`src/rtl/fifo_fwft.sv`:
```
// First-word-fall-through FIFO built on an internal register array, with count-based status flags.
// Optional sticky overflow/underflow flags are enabled by defining FIFO_STICKY_ERR_EN.
module fifo_fwft #(
  parameter int WIDTH     = 4,
  parameter int ADDR_BITS = 5,
  parameter int AF_LEVEL  = (2 ** ADDR_BITS) - 2,
  parameter int AE_LEVEL  = 2
) (
  input  logic                 clk,
  input  logic                 reset,
  input  logic                 push,
  input  logic [WIDTH-1:0]     pushedValue,
  input  logic                 pop,
  output logic [WIDTH-1:0]     poppedValue,
  output logic                 empty,
  output logic                 full,
  output logic                 almost_full,
  output logic                 almost_empty,
  output logic [ADDR_BITS:0]   count,
  output logic                 overflow,
  output logic                 underflow
);

  localparam int DEPTH = 2 ** ADDR_BITS;
  localparam logic [ADDR_BITS:0]   DEPTH_C  = (ADDR_BITS + 1)'(DEPTH);
  localparam logic [ADDR_BITS:0]   AF_C     = (ADDR_BITS + 1)'(AF_LEVEL);
  localparam logic [ADDR_BITS:0]   AE_C     = (ADDR_BITS + 1)'(AE_LEVEL);
  localparam logic [ADDR_BITS:0]   CNT_ZERO = {(ADDR_BITS + 1){1'b0}};
  localparam logic [ADDR_BITS:0]   CNT_ONE  = (ADDR_BITS + 1)'(1);
  localparam logic [ADDR_BITS-1:0] PTR_ZERO = {ADDR_BITS{1'b0}};
  localparam logic [ADDR_BITS-1:0] PTR_ONE  = ADDR_BITS'(1);

  logic [WIDTH-1:0]     mem_r [DEPTH];
  logic [ADDR_BITS-1:0] wr_ptr_r;
  logic [ADDR_BITS-1:0] rd_ptr_r;
  logic [ADDR_BITS:0]   count_r;
  logic [ADDR_BITS:0]   count_next_s;
  logic                 empty_r;
  logic                 full_r;
  logic                 almost_full_r;
  logic                 almost_empty_r;
  logic                 push_ok_s;
  logic                 pop_ok_s;

  // Acceptance rules and next occupancy; a full FIFO still takes a push when a pop frees a slot.
  always_comb begin
    pop_ok_s     = pop && !empty_r;
    push_ok_s    = push && (!full_r || pop);
    count_next_s = count_r;
    case ({push_ok_s, pop_ok_s})
      2'b10:   count_next_s = count_r + CNT_ONE;
      2'b01:   count_next_s = count_r - CNT_ONE;
      default: count_next_s = count_r;
    endcase
  end

  // Pointers, count and flags; flags are decoded from the next count so they track count exactly.
  always_ff @(posedge clk) begin
    if (reset) begin
      wr_ptr_r       <= PTR_ZERO;
      rd_ptr_r       <= PTR_ZERO;
      count_r        <= CNT_ZERO;
      empty_r        <= 1'b1;
      full_r         <= 1'b0;
      almost_full_r  <= 1'b0;
      almost_empty_r <= 1'b1;
    end else begin
      if (push_ok_s) begin
        wr_ptr_r <= wr_ptr_r + PTR_ONE;
      end
      if (pop_ok_s) begin
        rd_ptr_r <= rd_ptr_r + PTR_ONE;
      end
      count_r        <= count_next_s;
      empty_r        <= (count_next_s == CNT_ZERO);
      full_r         <= (count_next_s == DEPTH_C);
      almost_full_r  <= (count_next_s >= AF_C);
      almost_empty_r <= (count_next_s <= AE_C);
    end
  end

  // Storage array; contents are deliberately left untouched by reset.
  always_ff @(posedge clk) begin
    if (push_ok_s && !reset) begin
      mem_r[wr_ptr_r] <= pushedValue;
    end
  end

`ifdef FIFO_STICKY_ERR_EN
  logic overflow_r;
  logic underflow_r;

  // Sticky error capture: rejected push and ignored pop latch until reset.
  always_ff @(posedge clk) begin
    if (reset) begin
      overflow_r  <= 1'b0;
      underflow_r <= 1'b0;
    end else begin
      if (push && full_r && !pop) begin
        overflow_r <= 1'b1;
      end
      if (pop && empty_r) begin
        underflow_r <= 1'b1;
      end
    end
  end

  assign overflow  = overflow_r;
  assign underflow = underflow_r;
`else
  assign overflow  = 1'b0;
  assign underflow = 1'b0;
`endif

  assign poppedValue  = empty_r ? {WIDTH{1'b0}} : mem_r[rd_ptr_r];
  assign empty        = empty_r;
  assign full         = full_r;
  assign almost_full  = almost_full_r;
  assign almost_empty = almost_empty_r;
  assign count        = count_r;

endmodule

```
`config.mk`:
```
export PLATFORM = asap7
export DESIGN_NAME = fifo_fwft
export DESIGN_NICKNAME = d
export VERILOG_FILES = /design/src/rtl/fifo_fwft.sv
export SDC_FILE = /design/constraint.sdc
export NUM_CORES = 1
export LEC_CHECK = 0
export BUFFER_PORTS_ARGS = -buffer_cell BUFx3_ASAP7_75t_R
export CORE_UTILIZATION = 48
export CORNER = TC
export DETAILED_ROUTE_END_ITERATION = 16
export PLACE_DENSITY_LB_ADDON = 0.12
export SYNTH_ARGS = -nofsm -noshare
export SYNTH_HDL_FRONTEND = slang
export SYNTH_SLANG_ARGS = --single-unit
```
`constraint.sdc`:
```
# times in ps, capacitances in fF
create_clock -name clk -period 390 [get_ports clk]
set_clock_uncertainty 5 [all_clocks]
set_input_delay 58.5 -clock clk [delete_from_list [all_inputs] [get_ports clk]]
set_output_delay 58.5 -clock clk [all_outputs]
set_load 2 [all_outputs]
```
=== After elaboration in Yosys (flattened, before gate mapping) ===
Memory sizes are Yosys's and may differ from the RTL's. A register that Yosys moved wholly into a read port is not among the register bits.
Index checks and enable logic that the tools add are counted.

* Muxes and demuxes: 6
* Reductions and logical operators: 8
* Add/subtract/negate cells: 4
* Equal/unequal tests: 3
* Order comparisons: 2

{| class="wikitable"
|+ Operators by type and width
! kind !! count
|-
| $pmux 6 s2 || 1
|-
| $add 5x1->5 const B || 2
|-
| $mux 5 || 2
|-
| $add 6x1->6 const B || 1
|-
| $eq 6x6->1 const B || 1
|-
| $ge 6x5->1 const B || 1
|-
| $le 6x2->1 const B || 1
|-
| $logic_not 6->1 || 1
|-
| $sub 6x1->6 const B || 1
|-
| $mux 4 || 1
|-
| $logic_and 1x1->1 || 3
|-
| $logic_not 1->1 || 3
|-
| $eq 2x1->1 const B || 1
|-
| $eq 2x2->1 const B || 1
|-
| $mux 1 || 2
|-
| $logic_or 1x1->1 || 1
|}

* Output and inout port bits: 16
* Flip-flop bits (word level): 20
* Logic and storage cells: 31
* Input bits: 8
* RAM bits: 128
* Memories: 1

{| class="wikitable"
|+ Memories
! name !! depth !! bits a word !! read ports !! clocked after memory_dff !! write ports !! RTL line !! RTL
|-
| mem_r || 32 || 4 || 1 || 1 || 1 || 33 || <nowiki>logic [WIDTH-1:0] mem_r [DEPTH];</nowiki>
|}

=== Depth between registers and ports, before layout ===
Gate-level depths: netlist (run 1).

* Depth in word-level cells: 6
* Mapped depth: 10
* Gate-level depth less buffers: 9

=== Worst setup path after synthesis (run 1) ===
No wires, ideal clock.

* Path kind: reg-to-reg
* Start point: register empty_r (netlist: empty)
* End point: register full_r (netlist: full)
* Stages on the path, launching flop included: 11
* Clock period less this slack: 398.2 ps
* Setup slack: -8.2 ps
* Library setup time: 20.5 ps
* Buffers on the path: 1
* Required time: 364.5 ps
* Data arrival time: 372.7 ps
* Cells stage by stage: DFFHQNx1 -> BUFx3 -> AND2x2 -> AND2x2 -> FAx1 -> INVx1 -> OR5x2 -> AO22x1 -> XNOR2x2 -> OA21x2 -> AND4x2

* Longest elaborated chain between the ends: 5
* Elaborated cells between the ends (all ways): 6
* Those cells by class: eq/ne (3); mux (1); reduce/logical (2)

{| class="wikitable"
|+ RTL lines
! element !! RTL line !! RTL
|-
| start, declared || 38 || <nowiki>logic empty_r;</nowiki>
|-
| start signal, assigned || 75 || <nowiki>empty_r <= (count_next_s == CNT_ZERO);</nowiki>
|-
| $logic_not 1->1 (*) || 47 || <nowiki>pop_ok_s = pop && !empty_r;</nowiki>
|-
| $logic_and 1x1->1 (*) || 47 ||
|-
| $eq 2x1->1 / $eq 2x2->1 (equally long branches) || 50 || <nowiki>case ({push_ok_s, pop_ok_s})</nowiki>
|-
| $pmux 6 s2 (*) || 50 ||
|-
| $eq 6x6->1 (*) || 76 || <nowiki>full_r <= (count_next_s == DEPTH_C);</nowiki>
|-
| end signal, assigned || 76 ||
|-
| end, declared || 39 || <nowiki>logic full_r;</nowiki>
|}

Mark *: on every way between the ends. The rest lies on a longest branch, timed or not.
A chain may end at the register's enable or synchronous reset.

==> flow_summary.json, run 1 <==
{
  "setup_slack_ps": -50.7,
  "power_density_mw_per_mm2": 10900,
  "crit_slowest_cell": "DFFHQNx3",
  "run_status": "finished, violations left",
  "hp-start": "reset",
  "grt_pass1_wl_um": 3410,
  "rrSetupSlack_ps": 32,
  "area_delta_synth_final_pct": 9.12,
  "hold_violations": 0,
  "crit_type": "reg2out",
  "cp.arrival_ps": 377,
  "synth-seq-area-share": 0.410,
  "violations": "setup timing",
  "rsz0062_at_grt": "true",
  "cts.clk_slew.worst_paths_ps": 17,
  "crit_chain": "BUFx6f > BUFx12f > NAND2x1 > OA211x2 > OR3x1 > AND3x1 > OR3x1 > AND3x1 > BUFx3",
  "clock_latency_ps": 85,
  "fill_cells": 1165,
  "clockRootBuffer": "BUFx4",
  "viasPerCell": 7.36,
  "relSlewSlack": 0.673,
  "drtIter0Drc": 179,
  "vdd_drop_max_mv": 3.45,
  "fmax_mhz": 2270,
  "fin_nets": 892,
  "min_to": "count[4]",
  "fin_crit_ps": 441,
  "die_area_um2": 291,
  "placedCellCount": 967,
  "die_w_um": 17.1,
  "cp-end-kind": "output pin",
  "track_usage": 0.0934,
  "rows": 55,
  "reg2reg_depth": 9,
  "num_vias": 7401,
  "drtAntennaViolNets": 0,
  "core-area_um2": 223,
  "leakage_nw": 113,
  "initial_core_util": 0.488,
  "place_congestion": 0.555,
  "post_drt_wl_per_cell_um": 2.17,
  "wirelength_um": 2190,
  "grt_max_degree": 33,
  "fin_crit_sh": 1.13,
  "io_buffers": 21,
  "overflow": 0,
  "crit_path_max_fanout": 8,
  "worst_slew_pin_slew_ps": 105,
  "reg2reg_to": "full",
  "cap_violations": 0,
  "setup_viol_count_final": 4,
  "min_path_cells": 2,
  "n_antenna_cell": 0,
  "fin_util": 0.532,
  "ios": 24,
  "h-tree-depth": 4,
  "grt_pass1_vias": 6654,
  "ys_types": 34,
  "avgSynthCellArea_um2": 0.124,
  "cts_buffers": 17,
  "drc": 0,
  "dp_hpwl_um": 1420,
  "fin_cells": 1006,
  "final_max_slew_viol_count": 0,
  "post-place-ws_ps": 12.2,
  "yosys_warnings": 1,
  "cts_sinks": 153,
  "synthesis.area_um2": 109,
  "hold_path_class": "in2reg",
  "tns_ps": -193,
  "drive_gt1_frac": 0.271,
  "r2r-start": "empty",
  "die_y_um": 17.1,
  "cts_tree": "built",
  "clockBufferDepth": 2,
  "dr.pass1.iters": 4,
  "synth_seq_cells": 153,
  "cp_slowest_stage_delay_ps": 70,
  "synth_cells": 880,
  "cts_hold_buf": 0,
  "cp-start-kind": "flip-flop",
  "required_ps": 327
}
-- flip-flops by register name (all words and copies together), names as in the netlist, named ones only --
name          count
mem_r           128
count             6
wr_ptr_r          5
almost_empty      1
full              1
almost_full       1
empty             1
rd_ptr_r          5
-- worst max-delay path by stage --
stage	from	endpoint	slack [ps]	cells after the start
finish	flip-flop	poppedValue[1]	-51	9
floorplan	empty	full	0.9	10
detailed placement	pop	full	12	10
global route	flip-flop	poppedValue[1]	-58	9
global placement	pop	full	14	10
CTS	flip-flop	poppedValue[1]	-45	9
-- cells in the final DEF, fill, tap and decap left out, types with 12 or more instances in the layout --
master | netlist | final
AND2x2 | 13 | 12
AND3x1 | 32 | 32
AO21x1 | 79 | 79
BUFx10 | 0 | 17
BUFx3 | 11 | 36
DFFHQNx1 | 153 | 152
INVx1 | 89 | 89
NAND2x1 | 123 | 123
NOR2x1 | 94 | 94
OA211x2 | 65 | 65
OA21x2 | 56 | 56
OR3x1 | 61 | 61
-- where the power goes --
group / leakage (nW) / internal [mW] / switching (mW) / total (mW)
clock network: 8.59 / 0.281 / 0.195 / 0.475
logic: 70.6 / 0.151 / 0.112 / 0.263
registers: 33.7 / 0.520 / 0.0303 / 0.551
total: 113 / 0.952 / 0.337 / 1.29
-- cell families after synthesis --
family	count (synthesis)	share of synthesized area
AND/OR/NAND/NOR	342	0.278
AO/OA/AOI/OAI	217	0.209
buffers and inverters	154	0.0820
flip-flops	153	0.410
XOR/XNOR	12	0.0177
adder cells (fa/ha/maj)	1	0.00188
other	1	0.000402
-- Yosys cell counts --
library cell	n	area (um^2)
OA31x2	1	0.219
AND4x1	2	0.204
OR2x2	6	0.525
OR4x1	4	0.408
BUFx3	11	0.962
AO32x1	1	0.117
AO21x1	79	6.91
OR5x2	1	0.131
XNOR2x2	9	1.44
AO31x2	3	0.700
OR4x2	3	0.350
NAND3x1	1	0.160
INVx2	1	0.0583
AOI21x1	2	0.233
BUFx2	51	3.72
XOR2x2	3	0.481
BUFx6f	2	0.292
NOR2x1	94	8.22
OA211x2	65	7.58
AND3x1	32	2.80
DFFHQNx1	153	44.6
NAND2x1	123	10.8
AO22x1	3	0.394
INVx1	89	3.89
TIELOx1	1	0.0437
AND2x2	13	1.14
AND4x2	1	0.117
FAx1	1	0.204
OA21x2	56	5.72
OR2x4	1	0.117
AO221x1	2	0.292
OR3x1	61	5.34
AOI22x1	1	0.146
OAI21x1	4	0.467
-- cell type report --
cell class | instances | area [um^2] | share of cell area
Multi-Input combinational cell | 572 | 55.2 | 0.465
Sequential cell | 153 | 44.6 | 0.376
Timing Repair Buffer | 47 | 5.69 | 0.0479
Clock buffer | 23 | 4.99 | 0.0420
Inverter | 90 | 3.95 | 0.0333
Tap cell | 110 | 3.21 | 0.0270
Clock inverter | 9 | 0.875 | 0.00737
Tie cell | 2 | 0.0875 | 0.000737
-- timing repair --
item / 4_1_cts / 5_1_grt
resized for setup: 23 / 0
pin swaps: 3 / 2
gates cloned: 5 / 0
endpoints found under the setup margin: 4 / 4
endpoints found under the hold margin: 0 / 0
setup buffers: 2 / 0
-- worst max-delay path, delay by kind of cell, from the launching register on --
family / cells / cell delay (ps)
AND/OR/NAND/NOR: 5 / 116
flip-flops: 1 / 70
buffers and inverters: 3 / 65
AO/OA/AOI/OAI: 1 / 35
-- routing by layer --
layer,up-vias,part of all wire,wire length [um],track usage
M7,-,0,0,0
M6,0,0,0,0
M5,0,0.011,23,0.0152
M4,24,0.070,154,0.0230
M3,343,0.50,1090,0.187
M2,4123,0.42,920,0.228
M1,2911,-,-,-
-- per-stage QoR --
stage | cell area (um^2) | total power, mW | hold slack, ps
floorplan | 109 | 0.782 | 58.6
global placement | 111 | 0.819 | 60.5
detailed placement | 111 | 0.821 | 60.2
CTS | 119 | 1.29 | 3.22
global route | 119 | 1.32 | 2.28
finish | 119 | 1.29 | 4.72
No activity file was read; power rests on OpenSTA's default activity.
==> run 2, diff against run 1 <==
CELL_PAD_IN_SITES_DETAIL_PLACEMENT = 0   (was unset)
CELL_PAD_IN_SITES_GLOBAL_PLACEMENT = 1   (was unset)
CORE_MARGIN = 1.2   (was unset)
CORE_UTILIZATION = 45   (was 48)
==> flow_summary.json, run 2 (synthesis gave the netlist of run 1 again) <==
{
  "run_status": "finished, violations left",
  "violations": "setup timing",
  "drtIter0Drc": 146,
  "cp-start-kind": "flip-flop",
  "cp.arrival_ps": 380,
  "hold_violations": 0,
  "grt_pass1_wl_um": 3500,
  "drive_gt1_frac": 0.271,
  "cts_buffers": 17,
  "fin_crit_ps": 443,
  "vdd_drop_max_mv": 4.45,
  "layout_common_cells": "DFFHQNx1, NAND2x1, NOR2x1",
  "drc": 0,
  "power_density_mw_per_mm2": 11000,
  "post-place-ws_ps": 11.4,
  "worst_slew_pin_slew_ps": 107,
  "globalRoute.busiestLayer": "M2",
  "post_drt_wl_per_cell_um": 2.21,
  "multi_input_area_um2": 55.2,
  "switchingPower_mw": 0.350,
  "die_w_um": 17.9,
  "fin_area_um2": 119,
  "track_usage": 0.0851,
  "initial_core_util": 0.456,
  "cp-end-kind": "output pin",
  "use_m2": 0.209,
  "placedCellCount": 971,
  "final_max_slew_viol_count": 0,
  "seq_power_share": 0.420,
  "area_delta_synth_final_pct": 9.85,
  "dr.pass1.iters": 4,
  "required_ps": 327,
  "comb_power_share": 0.201,
  "grt_pass1_vias": 6759,
  "whs_ps": 4.93,
  "top_register": "mem_r",
  "overflow": 0,
  "viasPerCell": 7.24,
  "rsz0062_at_grt": "true",
  "h-tree-depth": 4,
  "fmax_mhz": 2260,
  "swShare": 0.268,
  "io_buffers": 21,
  "tns_ps": -209,
  "num_vias": 7315,
  "ios": 24,
  "leakage_nw": 113,
  "fin_crit_sh": 1.14,
  "wirelength_um": 2230,
  "grt_max_degree": 33,
  "layout_commonest_cell": "DFFHQNx1",
  "die_y_um": 17.9,
  "seqCellArea_um2": 44.6,
  "relSlewSlack": 0.666,
  "clockRootBuffer": "BUFx4",
  "largest_register_ffs": 128,
  "dp_hpwl_um": 1430,
  "m4_usage": 0.0206,
  "p_int_mw": 0.958,
  "cts_sinks": 153,
  "core-area_um2": 239,
  "fill_cells": 1250,
  "power_frac_clock": 0.379,
  "cts.clk_slew.worst_paths_ps": 17,
  "cts_tree": "built",
  "setup_slack_ps": -53.3,
  "clock_latency_ps": 85,
  "crit_type": "reg2out",
  "cts_hold_buf": 0,
  "die_area_um2": 322,
  "clockBufferDepth": 2,
  "hold_path_class": "in2reg",
  "fin_nets": 892,
  "cap_violations": 0,
  "post_dp_cell_area_um2": 111,
  "place_congestion": 0.533,
  "fin_util": 0.501,
  "rows": 57,
  "n_antenna_cell": 0,
  "crit_path_max_fanout": 24,
  "drtAntennaViolNets": 0,
  "globalRoutem3Util": 0.169,
  "total_power_mw": 1.31,
  "fin_cells": 1010,
  "setup_viol_count_final": 4
}
==> run 2: cell types whose count changed in the layout (fill, tap and decap cells not counted) <==
cell / delta
BUFx3: +1
BUFx12f: -2
BUFx2: -1
CKINVDCx5p33: +1
BUFx16f: +1
CKINVDCx6p67: +2
INVx5: -1
INVx3: -1
BUFx4f: -1
BUFx6f: +1
==> run 2: power groups by stage <==
stage | combinational, mW | clock, mW | sequential, mW
2_1_floorplan | 0.222 | 0 | 0.560
3_3_place_gp | 0.255 | 0 | 0.565
5_1_grt | 0.276 | 0.516 | 0.551
3_5_place_dp | 0.257 | 0 | 0.565
6_report | 0.263 | 0.497 | 0.550
4_1_cts | 0.264 | 0.500 | 0.550
==> run 2: worst paths after layout <==
| path | start | endpoint | slack (ps) | cells past startpoint |
|---|---|---|---|---|
| max | flip-flop | poppedValue[3] | -53 | 9 |
| min | reset | count[2] | 5 | 2 |
| min reg2reg | mem_r[7][1] | mem_r[7][1] | 61 | 2 |
| max reg2reg | empty | full | 30 | 9 |
==> run 2: repair_timing <==
item / 4_1_cts / 5_1_grt
pin swaps: 1 / 1
endpoints found under the setup margin: 4 / 4
setup buffers: 2 / 0
gates cloned: 4 / 1
gates resized for setup: 20 / 2
==> run 2: layout make-up <==
class | instances | share of cell area
Tap cell | 114 | 0.0278
Timing Repair Buffer | 47 | 0.0461
Tie cell | 2 | 0.000732
Multi-Input combinational cell | 572 | 0.462
Clock buffer | 22 | 0.0419
Clock inverter | 10 | 0.0144
Inverter | 90 | 0.0331
Sequential cell | 153 | 0.374
==> run 2: critical path, cell delays in order, from the launching register on <==
cell	delay [ps]
DFFHQNx3	68
BUFx6f	26
BUFx12f	28
NAND2x1	10
OA211x2	35
OR3x1	33
AND3x1	21
OR3x1	29
AND3x1	18
BUFx3	20
==> run 2: per-layer routing <==
layer / wire length (um) / up-vias
M7: 0 / -
M6: 0 / 0
M1: - / 2911
M5: 21 / 0
M2: 980 / 4066
M4: 148 / 20
M3: 1080 / 318
==> run 3, diff against run 2 <==
CTS_BUF_LIST = BUFx4_ASAP7_75t_R BUFx8_ASAP7_75t_R BUFx16f_ASAP7_75t_R   (was unset)
==> flow_summary.json, run 3 (synthesis gave the netlist of run 1 again) <==
{
  "ios": 24,
  "fin_crit_sh": 1.19,
  "crit_path_max_fanout": 24,
  "final_max_slew_viol_count": 0,
  "num_vias": 7336,
  "globalRoute.busiestLayer": "M2",
  "initial_core_util": 0.456,
  "drtAntennaViolNets": 0,
  "layout_common_cells": "DFFHQNx1, NAND2x1, NOR2x1",
  "io_buffers": 21,
  "tns_ps": -295,
  "cts_sinks": 153,
  "leakage_nw": 116,
  "grt_max_degree": 33,
  "power_density_mw_per_mm2": 11700,
  "post_dp_cell_area_um2": 111,
  "largest_register_ffs": 128,
  "m4_usage": 0.0212,
  "clock_latency_ps": 108,
  "top_register": "mem_r",
  "core-area_um2": 239,
  "cap_violations": 0,
  "track_usage": 0.0860,
  "drc": 0,
  "area_delta_synth_final_pct": 11.5,
  "hold_path_class": "in2reg",
  "hold_violations": 0,
  "rows": 57,
  "grt_pass1_vias": 6813,
  "relSlewSlack": 0.659,
  "place_congestion": 0.533,
  "grt_pass1_wl_um": 3520,
  "wirelength_um": 2250,
  "cp-start-kind": "flip-flop",
  "dr.pass1.iters": 4,
  "fin_nets": 897,
  "crit_type": "reg2out",
  "fin_area_um2": 121,
  "cts_buffers": 17,
  "run_status": "finished, violations left",
  "die_w_um": 17.9,
  "worst_slew_pin_slew_ps": 109,
  "drive_gt1_frac": 0.275,
  "vdd_drop_max_mv": 4.91,
  "use_m2": 0.210,
  "fin_util": 0.508,
  "clockBufferDepth": 2,
  "cp.arrival_ps": 402,
  "fmax_mhz": 2150,
  "post_drt_wl_per_cell_um": 2.22,
  "cts.clk_slew.worst_paths_ps": 16,
  "dp_hpwl_um": 1430,
  "setup_slack_ps": -75.1,
  "h-tree-depth": 4,
  "cp-end-kind": "output pin",
  "fin_crit_ps": 465,
  "globalRoutem3Util": 0.172,
  "post-place-ws_ps": 11.4,
  "n_antenna_cell": 0,
  "clockRootBuffer": "BUFx4",
  "rsz0062_at_grt": "true",
  "die_y_um": 17.9,
  "drtIter0Drc": 148,
  "overflow": 0,
  "violations": "setup timing",
  "total_power_mw": 1.41,
  "die_area_um2": 322,
  "layout_commonest_cell": "DFFHQNx1",
  "viasPerCell": 7.23,
  "cts_tree": "built",
  "setup_viol_count_final": 4,
  "required_ps": 327
}
## run 3: changes by cell type in the layout (fill, tap and decap cells not counted)
| cell | delta |
|---|---|
| BUFx8 | +1 |
| INVx2 | +1 |
| BUFx4f | -1 |
| BUFx24 | -3 |
| BUFx10 | -17 |
| BUFx2 | +5 |
| BUFx16f | +19 |
## run 3: path summary, 6_finish.rpt
path,start,endpoint,slack [ps],cells after the start
worst min-delay path,pushedValue[1],mem_r[24][1],4,2
worst max-delay path,flip-flop,poppedValue[3],-75,9
worst min register to register,mem_r[7][1],mem_r[7][1],61,2
worst max register to register,empty,full,31,9
## run 3: what timing repair did
action,in CTS,in global routing
hold endpoints to repair,7,0
pin swaps,1,1
endpoints found under the setup margin,4,4
hold buffers,5,0
gates cloned,4,1
setup buffers,2,0
resized for setup,20,2
## run 3: worst max-delay path: stages, from the launching register on
cell	delay [ps]
DFFHQNx3	67
BUFx6f	26
BUFx12f	28
NAND2x1	10
OA211x2	35
OR3x1	33
AND3x1	20
OR3x1	29
AND3x1	18
BUFx3	19
## run 3: final cells by class
cell class                      count  area [um^2]
Sequential cell                   153         44.6
Inverter                           90         3.95
Multi-Input combinational cell    572         55.2
Clock inverter                     11         1.78
Clock buffer                       21         6.37
Timing Repair Buffer               52         5.88
Tap cell                          114         3.32
Fill cell                        1239          117
Tie cell                            2       0.0875
## run 3: per-layer routing
layer	wire [um]	share of wire
M7	0	0
M4	145	0.064
M2	984	0.44
M5	23	0.010
M3	1100	0.49
M6	0	0
## run 3: power by group
| part | internal (mW) | switching [mW] |
|---|---|---|
| Sequential | 0.521 | 0.0298 |
| Clock | 0.368 | 0.231 |
| Combinational | 0.151 | 0.113 |
| Total | 1.04 | 0.373 |
## run 3: through the flow
step | instances | hold slack (ps)
after floorplan | 881 | 58.6
after global placement | 971 | 60.5
after detailed placement | 971 | 60.5
after CTS | 1014 | 4.54
after global routing | 1015 | 2.36
final | 1015 | 4.07
